File: config.mk
export PLATFORM = ihp-sg13g2
export DESIGN_NAME = framebuffer_scanout_flat
export DESIGN_NICKNAME = d
export VERILOG_FILES = /design/src/rtl/framebuffer_scanout_pkg.sv /design/src/rtl/framebuffer_scanout_if.sv /design/src/rtl/framebuffer_scanout_word_fifo.sv /design/src/rtl/framebuffer_scanout.sv /design/src/flat_wrapper.sv
export SDC_FILE = /design/constraint.sdc
export NUM_CORES = 1
export LEC_CHECK = 0
export ABC_AREA = 1
export BUFFER_PORTS_ARGS = -buffer_cell sg13g2_buf_1
export CAP_MARGIN = 40
export CORE_MARGIN = 35
export CORE_UTILIZATION = 53
export CTS_CLUSTER_DIAMETER = 50
export CTS_CLUSTER_SIZE = 6
export DETAILED_ROUTE_END_ITERATION = 8
export HOLD_SLACK_MARGIN = 0.15
export PLACE_DENSITY = 0.79
export SYNTH_ARGS = -nofsm -noshare
export SYNTH_HDL_FRONTEND = slang
export SYNTH_SLANG_ARGS = --single-unit
File: constraint.sdc
create_clock -name clk -period 2 [get_ports clk]
set_clock_uncertainty 0.1 [all_clocks]
set_input_delay 0.3 -clock clk [delete_from_list [all_inputs] [get_ports clk]]
set_output_delay 0.3 -clock clk [all_outputs]
set_load 0.05 [all_outputs]
File: src/rtl/framebuffer_scanout_pkg.sv
// framebuffer_scanout_pkg: shared widths, FSM states and pixel unpack helper for the scanout path
package framebuffer_scanout_pkg;
  localparam int PIX_W = 24;
  localparam int PIX_PER_WORD = 16;
  localparam int WORD_W = PIX_W * PIX_PER_WORD;
  localparam int ADDR_W = 16;
  typedef enum logic [1:0] {IDLE, SCAN, DONE} state_t;
  function automatic logic [PIX_W-1:0] unpack_pix(input logic [WORD_W-1:0] word, input logic [3:0] k);
    return word[k*PIX_W +: PIX_W];
  endfunction
endpackage

File: src/rtl/framebuffer_scanout_if.sv
// framebuffer_scanout_if: color SRAM read port plus outgoing pixel stream
interface framebuffer_scanout_if;
  import framebuffer_scanout_pkg::*;
  logic sram_re;
  logic [ADDR_W-1:0] sram_addr;
  logic [WORD_W-1:0] sram_rdata;
  logic pix_valid;
  logic pix_ready;
  logic [PIX_W-1:0] pix_rgb;
  logic pix_sof;
  logic pix_eol;
  modport master(
    output sram_re, sram_addr, pix_valid, pix_rgb, pix_sof, pix_eol,
    input sram_rdata, pix_ready
  );
  modport slave(
    input sram_re, sram_addr, pix_valid, pix_rgb, pix_sof, pix_eol,
    output sram_rdata, pix_ready
  );
endinterface

File: src/rtl/framebuffer_scanout_word_fifo.sv
// scanout_word_fifo: 2-deep prefetch FIFO of 384-bit color words
module scanout_word_fifo
  import framebuffer_scanout_pkg::*;
(
  input  logic              clk,
  input  logic              srst,
  input  logic              push,
  input  logic              pop,
  input  logic [WORD_W-1:0] din,
  output logic [WORD_W-1:0] dout,
  output logic              full,
  output logic              empty,
  output logic [1:0]        count
);
  logic [WORD_W-1:0] mem [2];
  logic wr_ptr, rd_ptr;
  always_ff @(posedge clk)
    if (push) mem[wr_ptr] <= din;
  always_ff @(posedge clk)
    if (srst) begin
      wr_ptr <= 1'b0;
      rd_ptr <= 1'b0;
      count <= 2'd0;
    end else begin
      wr_ptr <= wr_ptr ^ push;
      rd_ptr <= rd_ptr ^ pop;
      count <= count + 2'(push) - 2'(pop);
    end
  always_comb begin
    dout = mem[rd_ptr];
    full = count == 2'd2;
    empty = count == 2'd0;
  end
endmodule

File: src/rtl/framebuffer_scanout.sv
// framebuffer_scanout: raster-order SRAM word prefetch and one-pixel-per-cycle serializer
module framebuffer_scanout
  import framebuffer_scanout_pkg::*;
#(
  parameter int H_RES = 640,
  parameter int V_RES = 480
) (
  input  logic              clk,
  input  logic              srst,
  input  logic              start,
  input  logic [ADDR_W-1:0] base_addr,
  output logic              busy,
  output logic              frame_done,
  framebuffer_scanout_if.master bus
);
  localparam logic [15:0] COL_LAST = 16'(H_RES / PIX_PER_WORD - 1);
  localparam logic [15:0] LINE_LAST = 16'(V_RES - 1);
  localparam logic [16:0] WORDS = 17'(H_RES / PIX_PER_WORD * V_RES);
  state_t state, state_nx;
  logic [ADDR_W-1:0] base_q;
  logic [16:0] rd_cnt;
  logic [15:0] col, line;
  logic [3:0] idx;
  logic inflight, hs, pop, last_pix, full, empty;
  logic [1:0] count;
  logic [WORD_W-1:0] head;
  scanout_word_fifo u_fifo (
    .clk(clk), .srst(srst), .push(inflight), .pop(pop), .din(bus.sram_rdata),
    .dout(head), .full(full), .empty(empty), .count(count)
  );
  always_comb begin
    bus.pix_valid = state == SCAN && !empty;
    hs = bus.pix_valid && bus.pix_ready;
    pop = hs && idx == 4'hf;
    last_pix = pop && col == COL_LAST && line == LINE_LAST;
    state_nx = state == IDLE ? (start ? SCAN : IDLE) : state == SCAN ? (last_pix ? DONE : SCAN) : IDLE;
    busy = state != IDLE;
    frame_done = state == DONE;
    // buffered words plus the read in flight never exceed the FIFO depth
    bus.sram_re = state == SCAN && !full && count + 2'(inflight) < 2'd2 && rd_cnt != WORDS;
    bus.sram_addr = bus.sram_re ? base_q + rd_cnt[15:0] : '0;
    bus.pix_rgb = bus.pix_valid ? unpack_pix(head, idx) : '0;
    bus.pix_sof = bus.pix_valid && idx == 4'h0 && col == 16'd0 && line == 16'd0;
    bus.pix_eol = bus.pix_valid && idx == 4'hf && col == COL_LAST;
  end
  always_ff @(posedge clk)
    if (srst) begin
      state <= IDLE;
      base_q <= '0;
      rd_cnt <= '0;
      idx <= '0;
      col <= '0;
      line <= '0;
      inflight <= 1'b0;
    end else begin
      state <= state_nx;
      inflight <= bus.sram_re;
      if (state == IDLE && start) begin
        base_q <= base_addr;
        rd_cnt <= '0;
        idx <= '0;
        col <= '0;
        line <= '0;
      end else begin
        if (bus.sram_re) rd_cnt <= rd_cnt + 17'd1;
        if (hs) idx <= idx + 4'd1;
        if (pop) col <= col == COL_LAST ? 16'd0 : col + 16'd1;
        if (pop && col == COL_LAST) line <= line + 16'd1;
      end
    end
endmodule

File: src/flat_wrapper.sv
// flat-port wrapper written by rule: the top's interface ports become plain ports
module framebuffer_scanout_flat import framebuffer_scanout_pkg::*;
#(
  parameter int H_RES = 640,
  parameter int V_RES = 480
)
  (clk, srst, start, base_addr, busy, frame_done, bus_sram_re, bus_sram_addr, bus_pix_valid, bus_pix_rgb, bus_pix_sof, bus_pix_eol, bus_sram_rdata, bus_pix_ready);
  framebuffer_scanout_if bus_i ();
  input  logic clk;
  input  logic srst;
  input  logic start;
  input  logic [ADDR_W-1:0] base_addr;
  output logic busy;
  output logic frame_done;
  output wire logic [$bits(bus_i.sram_re)-1:0] bus_sram_re;
  output wire logic [$bits(bus_i.sram_addr)-1:0] bus_sram_addr;
  output wire logic [$bits(bus_i.pix_valid)-1:0] bus_pix_valid;
  output wire logic [$bits(bus_i.pix_rgb)-1:0] bus_pix_rgb;
  output wire logic [$bits(bus_i.pix_sof)-1:0] bus_pix_sof;
  output wire logic [$bits(bus_i.pix_eol)-1:0] bus_pix_eol;
  input wire logic [$bits(bus_i.sram_rdata)-1:0] bus_sram_rdata;
  input wire logic [$bits(bus_i.pix_ready)-1:0] bus_pix_ready;
  assign bus_sram_re = bus_i.sram_re;
  assign bus_sram_addr = bus_i.sram_addr;
  assign bus_pix_valid = bus_i.pix_valid;
  assign bus_pix_rgb = bus_i.pix_rgb;
  assign bus_pix_sof = bus_i.pix_sof;
  assign bus_pix_eol = bus_i.pix_eol;
  assign bus_i.sram_rdata = bus_sram_rdata;
  assign bus_i.pix_ready = bus_pix_ready;
  framebuffer_scanout #(.H_RES(H_RES), .V_RES(V_RES)) u_core (.clk(clk), .srst(srst), .start(start), .base_addr(base_addr), .busy(busy), .frame_done(frame_done), .bus(bus_i));
endmodule
==> results of run 1 <==
## cell families (layout without fill, tap and decap cells)
kind of cell | count (synthesis) | after routing
compound gates | 1221 | 1221
buf+inv | 826 | 2368
flops | 844 | 844
xor+xnor | 13 | 13
simple gates | 1550 | 1550
other cells | 1 | 845
## power breakdown
part,switching (mW),total [mW],internal (mW)
Clock,6.57,21.9,15.3
Sequential,2.11,31.2,29.1
Combinational,3.75,6.41,2.66
## worst paths after layout
kind / startpoint / to / slack, ns
worst max-delay path: u_core.idx[0] / bus_pix_rgb[19] / -0.64
worst min-delay path: u_core.u_fifo.mem[0][39] / u_core.u_fifo.mem[0][39] / 0.19
worst max register to register: u_core.idx[1] / u_core.idx[1] / -0.55
worst min register to register: u_core.u_fifo.mem[0][39] / u_core.u_fifo.mem[0][39] / 0.19
## routing by layer
metal | GRT usage [%] | routed length [um]
Metal3 | 20.3 | 90100
Metal2 | 39.1 | 117000
Metal5 | 0.0641 | 1300
Metal4 | 3.24 | 36500
## state kept, by name (all words and copies together), names as in the netlist
register and flops:
u_core.u_fifo.wr_ptr 1, u_core.inflight 1, u_core.state 2, u_core.idx 4, u_core.line 16, u_core.u_fifo.rd_ptr 1, u_core.col 16, u_core.base_q 16
u_core.rd_cnt 17, u_core.u_fifo.mem 768, u_core.u_fifo.count 2
## synthesized netlist by cell type (13+ instances only)
library cell	n
nand2_1	1042
dfrbpq_1	844
o21ai_1	815
inv_1	483
buf_1	334
a22oi_1	275
nand3_1	168
nor2_1	82
nand4_1	78
a21oi_1	67
nor3_1	53
and2_1	52
a221oi_1	42
nor2b_1	26
a21o_1	22
nor4_1	13
## worst reg2reg max path, stage by stage (launching register included)
cell      delay, ns
dfrbpq_2       0.21
inv_2          0.06
buf_1          0.08
buf_1          0.07
buf_1          0.08
buf_1          0.08
buf_1          0.07
buf_1          0.07
buf_1          0.07
buf_1          0.08
buf_1          0.07
buf_1          0.06
buf_1          0.08
buf_1          0.07
buf_1          0.06
buf_1          0.08
buf_1          0.07
buf_2          0.08
buf_1          0.08
buf_1          0.08
buf_2          0.07
buf_1          0.06
buf_1          0.06
buf_1          0.06
buf_1          0.07
buf_1          0.06
buf_1          0.07
a221oi_1       0.23
## per-stage QoR
stage / area [um^2] / power [mW] / utilization (%)
final: 105000 / 59.5 / 79.9
after global routing: 105000 / 60.8 / 79.9
after floorplan: 77000 / 33.7 / -
after CTS: 103000 / 58.2 / 78.4
after global placement: 84200 / 35.8 / 64.2
after detailed placement: 84200 / 36.2 / 64.2
## timing repair
item | CTS | global route
endpoints found under the setup margin | 53 | 66
hold buffers | 405 | 0
endpoints found under the hold margin | 790 | 0
setup buffers | 155 | 97
pin swaps | 85 | 135
resized for setup | 205 | 241
## final cells by class
class	instances	area (um^2)	share of cell area, %
Sequential cell	844	41400	39.5
Multi-Input combinational cell	2784	24800	23.7
Timing Repair Buffer	1648	20000	19.1
Clock buffer	211	9530	9.10
Tie cell	844	6130	5.85
Inverter	486	2730	2.60
Clock inverter	23	152	0.146
Antenna cell	1	5.44	0.00520
==> metrics.txt, run 1 <==
outcome=finished, violations left; die area=0.190 mm^2; crit-path most repeated cell=buf_8; WP data arrival=2.24 ns; simple-gate share of the synthesized area=17.3%; max-fanout violation count=1; # port buffers=449; Routed Wire Length=244,000 um; Core Area=0.131 mm^2; DRT iter0 DRCs=4,979; Hold Crit Depth=2; Layout Nets=7,209; complex-gate fraction of the synthesized area=16.8%; final hold violations=0; kind of critical path=flip-flop to primary output; crit-path leading delay family=buffers and inverters; synthesized flop and latch total=844; drt drc=0; sequential fraction of the synthesis area=58.4%; f_max=378 MHz; GP Congestion=0.570; routed len/inst=35.7 um; crit-path cells=buf_2, nand2_2, buf_8, buf_8, buf_8, buf_16, nor2b_1, a21o_1, a221oi_1, buf_2, o21ai_1, a22oi_1, a221oi_1, buf_4, buf_16; failing checks=max-fanout violations, negative setup slack; GR Util All Layers=15.2%; warning count from the yosys run=1; Ports=450; non-filler instance count after layout=6,841; Pre-antenna DRT Iters=5; crit share post-route=132%; reg2reg path depth=27; startpoint type of the worst setup path=flip-flop; WP depth=15; Synth Instances=4,455; cell taking the most area after synthesis=dfrbpq_1; hold slack=0.187 ns; CTS H-tree depth=5; Slew HR=80.7%; area share of xor/xnor cells in the synthesized design=0.266%; total gr overflow=0; post-synthesis mux area share=0%; via count=44,468; Critical Path RT=1.60 ns; Final Max Tran Viols=0; main combinational cell family by area after synthesis=simple AND/OR/NAND/NOR gates; CTS tree=built; die height=436 um; global-route wire length before repair=328,000 um; Clock Sinks=844; Post-Syn Area=0.0708 mm^2; primary flip-flop cell chosen by synthesis mapping=dfrbpq_1; total power per unit cell area=568 mW/mm^2; commonest non-fill, non-tap cell in the layout=nand2_1; Buf/Inv on CP=8; CTS Root Cell=buf_16; FP Rows=95; worst slew pin tran=0.485 ns; synth top area cells=dfrbpq_1 58%, nand2_1 11%, o21ai_1 10%; worst-case clock buffer depth=4; chip width=436 um; peak supply drop=0.0180 V; Netlist cell types=31; Final ANT Viol Nets=0; setup_tns=-20.97 ns; number of antenna violations at the first check in global routing=1; most frequent cells in the layout=1,006 x nand2_1, 925 x buf_1, 844 x tiehi; Final WS setup=-0.644 ns; Critical Path Slowest Stage Cell=a221oi_1; Area Overhead vs Synth=47.8%; share of the synthesized area in the top cell type=58.4%; Worst Path Max Fanout=6; HPWL Detailed=155,000 um; HP Class=flip-flop to flip-flop; placed cells=6,045; final-layout fill cell count=4,375; Tap Count=0; TritonCTS Buffers=197; Max Cap Viol=0; unrepaired setup endpoints after global routing=yes; Starting Density=54.0%; Worst setup EP type=primary output; syn_area_per_cell=15.9 um^2; endpoints failing setup=63; clk slew on worst S/H paths=0.02 ns; Worst-Skew Late Latency=0.41 ns; vias in the first global route=40,542; CP max stage delay=0.25 ns; crit path time final=2.64 ns; Place WS=-0.228 ns; routed vias/inst=6.50; share of post-route cells with drive strength above 1=10.1%; largest net degree at the start of global routing=17; Leak Pwr=2780 nW
Power figures use the tool's default switching activity.
==> inputs of run 2 (changes only) <==
--- a/config.mk
+++ b/config.mk
@@ -9,7 +9,8 @@
 export BUFFER_PORTS_ARGS = -buffer_cell sg13g2_buf_1
 export CAP_MARGIN = 40
 export CORE_MARGIN = 35
-export CORE_UTILIZATION = 53
+export CORE_UTILIZATION = 54
+export CTS_BUF_LIST = sg13g2_buf_4 sg13g2_buf_8
 export CTS_CLUSTER_DIAMETER = 50
 export CTS_CLUSTER_SIZE = 6
 export DETAILED_ROUTE_END_ITERATION = 8
@@ -17,4 +18,5 @@
 export PLACE_DENSITY = 0.79
 export SYNTH_ARGS = -nofsm -noshare
 export SYNTH_HDL_FRONTEND = slang
+export SYNTH_HIERARCHICAL = 1
 export SYNTH_SLANG_ARGS = --single-unit
==> run 2 against run 1 <==
The run still ends with max-fanout violations, negative setup slack unresolved. Register-to-register slack improved by 0.29 ns. Cell count fell by 1.2%. Largest power group unchanged. Global-route usage fell by 2.4 points. Critical endpoint is now bus_sram_addr[14]. Power fell by 15%. Via count fell by 13%. Clock power fell by 41%. Area after synthesis rose by 9.6%. Critical path type unchanged.
==> metrics.txt, run 2 <==
endpoints failing setup=52; outcome=finished, violations left; GR Util All Layers=12.8%; HP Class=flip-flop to flip-flop; Tap Count=0; P_int=40.3 mW; switch share=20.3%; Pre-antenna DRT Iters=5; WP data arrival=2.19 ns; Leak Pwr=3360 nW; hold slack=0.186 ns; CP Launch Point=u_core/base_q[0]; f_max=386 MHz; Post-Syn Area=0.0777 mm^2; warning count from the yosys run=5; Final WS setup=-0.590 ns; Routed Wire Length=209,000 um; sequential power share=61.4%; commonest non-fill, non-tap cell in the layout=nand2_1; most frequent cells in the layout=973 x nand2_1, 893 x buf_1, 844 x tiehi; chip width=449 um; peak supply drop=0.0193 V; synthesized flop and latch total=844; reg2reg end=u_core/rd_cnt[13]; Netlist cell types=38; final-layout fill cell count=6,069; drt drc=0; complex-gate fraction of the synthesized area=11.8%; max reg flops=768; main combinational cell family by area after synthesis=simple AND/OR/NAND/NOR gates; crit path time final=2.59 ns; Ports=450; Worst-Skew Late Latency=0.45 ns; Area Overhead vs Synth=30.8%; primary flip-flop cell chosen by synthesis mapping=dfrbpq_1; die area=0.202 mm^2; share of the synthesized area in the top cell type=53.2%; clk slew on worst S/H paths=0.03 ns; CTS Root Cell=buf_8; vias in the first global route=38,380; Biggest register=u_core/u_fifo/mem; Comb power frac=12.9%; FP Rows=99; share of post-route cells with drive strength above 1=9.92%; Final Max Tran Viols=0; Worst Path Max Fanout=3; post-synthesis mux area share=8.97%; startpoint type of the worst setup path=flip-flop; # diodes=0; # port buffers=449; reg2reg path depth=22; CP endpoint=bus_sram_addr[14]; switching power=10.3 mW; unrepaired setup endpoints after global routing=yes; simple-gate share of the synthesized area=13.9%; failing checks=max-fanout violations, negative setup slack; largest registers=u_core/u_fifo/mem x768, u_core/rd_cnt x17; GP Congestion=0.559; Core Area=0.142 mm^2; worst-case clock buffer depth=4; CTS H-tree depth=5; DRT iter0 DRCs=2,664; Starting Density=54.8%; Worst setup EP type=primary output; Final ANT Viol Nets=0; routed len/inst=30.9 um; via count=38,651; crit share post-route=130%; final hold violations=0; largest net degree at the start of global routing=17; Max Cap Viol=0; area share of xor/xnor cells in the synthesized design=0.187%; dominant cell by count in the synthesized netlist=nand2_1; fin area=0.102 mm^2; die height=449 um; HPWL Detailed=157,000 um; cell taking the most area after synthesis=dfrbpq_1; syn_area_per_cell=17.7 um^2; Cell Area, Placed=0.0869 mm^2; total gr overflow=0; CTS tree=built; worst slew pin tran=0.372 ns; r2r startpoint=u_core/state[0]; total power per unit cell area=498 mW/mm^2; Critical Path RT=1.60 ns; max-fanout violation count=1; Synth Instances=4,384; synth top area cells=dfrbpq_1 53%, nand2_1 9.5%, o21ai_1 9.3%; sequential fraction of the synthesis area=53.2%; number of antenna violations at the first check in global routing=0; Synth top cells by count=1,015 x nand2_1, 844 x dfrbpq_1, 793 x o21ai_1; Clock Sinks=844; Worst R2R Setup Slack=-0.26 ns; Layout Nets=7,120; Slew HR=85.2%; TritonCTS Buffers=202; global-route wire length before repair=297,000 um; routed vias/inst=5.72; kind of critical path=flip-flop to primary output; Clock power frac=25.7%
## run 2: timing repair
item | CTS | global route
resized for setup | 163 | 158
hold endpoints to repair | 800 | 0
pin swaps | 84 | 111
hold buffers | 406 | 0
setup buffers | 88 | 74
endpoints found under the setup margin | 48 | 60
## run 2: worst min-delay path by stage
stage	from	to	slack (ns)	cells past startpoint
4_1_cts	u_core/u_fifo/mem[0][196]	u_core/u_fifo/mem[0][196]	0.19	2
3_5_place_dp	u_core/u_fifo/mem[0][196]	u_core/u_fifo/mem[0][196]	0.18	2
5_1_grt	u_core/u_fifo/mem[1][306]	u_core/u_fifo/mem[1][306]	0.20	2
3_3_place_gp	u_core/u_fifo/mem[0][93]	u_core/u_fifo/mem[0][93]	0.18	2
2_1_floorplan	u_core/u_fifo/mem[1][217]	u_core/u_fifo/mem[1][217]	0.17	2
6_report	u_core/u_fifo/mem[1][200]	u_core/u_fifo/mem[1][200]	0.19	2
## run 2: kinds of logic (layout without fill, tap and decap cells)
| group | Yosys count | count (layout) |
|---|---|---|
| AND/OR/NAND/NOR | 1383 | 1383 |
| flip-flops | 844 | 844 |
| other | 2 | 844 |
| buffers and inverters | 776 | 2312 |
| multiplexers | 384 | 384 |
| XOR/XNOR | 10 | 10 |
| AO/OA/AOI/OAI | 985 | 985 |
## run 2: per-stage QoR
stage                     cells  worst slack [ns]  setup TNS (ns)  power (mW)  utilization (%)
after CTS                  6727            -0.569          -16.19        50.1             70.7
after detailed placement   6008            -0.164           -1.61        36.8             61.3
after floorplan            5226            -0.177          -0.335        34.7                -
after global routing       6762            -0.796          -26.41        52.2             71.7
final                      6762            -0.590          -16.58        50.6             71.7
after global placement     6007            -0.178           -1.10        36.3             61.3
## run 2: layer usage
metal | track usage, % | vias to the layer above | wire length (um)
Metal1 | - | 19101 | -
Metal2 | 31.1 | 17938 | 105000
Metal3 | 20.0 | 1600 | 89100
Metal4 | 1.21 | 12 | 14000
Metal5 | 0 | - | 116
## run 2: cell type report
class                      count  area (um^2)  share of cell area [%]
tie                          844         6130                    6.03
timing repair buffer        1583        18600                    18.3
clock inverter                34          220                   0.216
sequential                   844        41400                    40.7
inverter                     479         2670                    2.62
clock buffer                 216         5090                    5.01
multi-input combinational   2762        27600                    27.1
## run 2: power groups by stage
stage                     Sequential, mW  Clock, mW  Combinational (mW)
final                               31.0       13.0                6.53
after global routing                31.3       13.7                7.20
after CTS                           30.9       12.9                6.25
after detailed placement            31.1          0                5.66
after global placement              31.0          0                5.38
after floorplan                     30.4          0                4.31
## run 2: worst max-delay path, stage by stage, from the launching register on
cell and delay (ns):
dfrbpq_2 0.19, nand2_2 0.05, o21ai_1 0.14, nand2_2 0.09, nand2_2 0.04, nand2_2 0.06
nand2_2 0.05, nand2_2 0.06, nand2_2 0.04, nand3_1 0.10, nand2_1 0.07, nand3_1 0.10
nand2_1 0.07, nand3_1 0.11, nand2_2 0.06, nand3_1 0.10, nand2_1 0.07, nand2_1 0.06
nand2b_1 0.05, nor2b_2 0.12, buf_8 0.10
==> inputs of run 3 (changes only) <==
--- a/config.mk
+++ b/config.mk
@@ -16,6 +16,7 @@
 export DETAILED_ROUTE_END_ITERATION = 8
 export HOLD_SLACK_MARGIN = 0.15
 export PLACE_DENSITY = 0.79
+export SKIP_CTS_REPAIR_TIMING = 1
 export SYNTH_ARGS = -nofsm -noshare
 export SYNTH_HDL_FRONTEND = slang
 export SYNTH_HIERARCHICAL = 1
==> run 3 against run 2 <==
The flow still finishes with violations (max-fanout violations, negative setup slack). Routed wire length is 1.2% lower. Critical endpoint unchanged. Core utilization shrank 0.24 points. Largest power group unchanged. Critical path type unchanged. First-iteration DRC count rose by 1.6%.
==> metrics.txt, run 3 (synthesized netlist as in run 2, its figures left out) <==
outcome=finished, violations left; failing checks=max-fanout violations, negative setup slack; peak supply drop=0.0192 V; endpoints failing setup=53; Clock power frac=25.8%; GR Util All Layers=11.8%; Routed Wire Length=206,000 um; die area=0.202 mm^2; Core Area=0.142 mm^2; HPWL Detailed=157,000 um; Starting Density=54.8%; Clock Sinks=844; crit path time final=2.57 ns; Slew HR=85.4%; CTS tree=built; f_max=389 MHz; routed len/inst=30.7 um; chip width=449 um; drt drc=0; crit-path cells=nand2_2, o21ai_1, nand2_1, nand2_2, nand2_2, nand2_2, nand2_2, nand2_2, nand3_1, nand2_1, nand3_1, nand2_1, nand3_1, nand2_1, nand3_1, nand2_1, nand2_1, nand2b_1, nor2b_2, buf_8; crit-path leading delay family=simple AND/OR/NAND/NOR gates; max reg flops=768; FP Rows=99; Leak Pwr=3380 nW; Pre-antenna DRT Iters=5; Comb power frac=12.9%; startpoint type of the worst setup path=flip-flop; final hold violations=0; via count=38,291; crit share post-route=129%; Place WS=-0.164 ns; final-layout fill cell count=6,069; DRT iter0 DRCs=2,706; worst slew pin tran=0.366 ns; Tap Count=0; WP data arrival=2.17 ns; Ports=450; total gr overflow=0; HP Class=flip-flop to flip-flop; max-fanout violation count=1; GP Congestion=0.559; kind of critical path=flip-flop to primary output; Buf/Inv on CP=1; commonest non-fill, non-tap cell in the layout=nand2_1; clk slew on worst S/H paths=0.03 ns; sequential power share=61.3%; # diodes=0; Worst-Skew Late Latency=0.45 ns; most frequent cells in the layout=976 x nand2_1, 856 x buf_1, 844 x tiehi; TritonCTS Buffers=202; largest net degree at the start of global routing=17; P_int=40.3 mW; Final WS setup=-0.572 ns; routed vias/inst=5.70; largest registers=u_core/u_fifo/mem x768, u_core/rd_cnt x17; number of antenna violations at the first check in global routing=0; total power=50.6 mW; CTS H-tree depth=5; global-route wire length before repair=273,000 um; vias in the first global route=35,579; share of post-route cells with drive strength above 1=9.68%; # port buffers=449; Final Max Tran Viols=0; Area Overhead vs Synth=30.4%; Critical Path Slowest Stage Cell=dfrbpq_1; Worst setup EP type=primary output; hold slack=0.187 ns; switching power=10.3 mW; die height=449 um; Critical Path RT=1.60 ns; switch share=20.3%; Biggest register=u_core/u_fifo/mem; worst-case clock buffer depth=4; setup_tns=-14.85 ns; total power per unit cell area=499 mW/mm^2; Layout Nets=7,076; CP max stage delay=0.18 ns; Final Util=71.5%; Max Cap Viol=0; Final ANT Viol Nets=0; unrepaired setup endpoints after global routing=yes; Worst Path Max Fanout=3; CTS Root Cell=buf_8
## run 3: power groups by stage
stage / Sequential (mW) / Clock (mW) / Combinational (mW)
2_1_floorplan: 30.4 / 0 / 4.31
3_3_place_gp: 31.0 / 0 / 5.38
3_5_place_dp: 31.1 / 0 / 5.66
4_1_cts: 30.9 / 12.9 / 5.74
5_1_grt: 31.3 / 13.7 / 7.20
6_report: 31.0 / 13.0 / 6.52
## run 3: path summary, 6_finish.rpt
check,startpoint,end,slack (ns),cells after the start
worst max-delay path,u_core/rd_cnt[0],bus_sram_addr[14],-0.57,20
worst min-delay path,u_core/u_fifo/mem[1][200],u_core/u_fifo/mem[1][200],0.19,2
worst max register to register,u_core/state[0],u_core/rd_cnt[13],-0.23,21
worst min register to register,u_core/u_fifo/mem[1][200],u_core/u_fifo/mem[1][200],0.19,2
## run 3: routing by layer
layer	wire length (um)	GRT usage [%]
Metal2	105000	28.1
Metal3	88600	19.3
Metal4	12300	0.595
Metal5	140	0
## run 3: final cells by class
| class | count | area [um^2] | area share, % |
|---|---|---|---|
| multi-input combinational | 2762 | 27600 | 27.2 |
| clock buffer | 216 | 5090 | 5.03 |
| timing repair buffer | 1539 | 18300 | 18.0 |
| sequential | 844 | 41400 | 40.8 |
| clock inverter | 34 | 220 | 0.217 |
| inverter | 479 | 2670 | 2.63 |
| tie | 844 | 6130 | 6.05 |
## run 3: metrics by stage
step           area [um^2]  instances
2_1_floorplan        83800       5226
3_3_place_gp         86900       6007
3_5_place_dp         86900       6008
4_1_cts              92200       6258
5_1_grt             101000       6718
6_report            101000       6718
## run 3: worst reg2reg max path: stages (launching register included)
cell and delay [ns]:
dfrbpq_2 0.19, inv_2 0.03, nor2_2 0.08, buf_1 0.09, buf_2 0.07, buf_2 0.07
buf_2 0.07, buf_8 0.08, inv_8 0.03, nor3_2 0.09, buf_2 0.11, nand2_2 0.07
nor3_2 0.08, nand2_1 0.10, nor3_1 0.14, and2_1 0.13, nand2_1 0.09, nor3_2 0.09
nand2_1 0.10, nor3_2 0.14, nor2_1 0.06, nor3_1 0.10
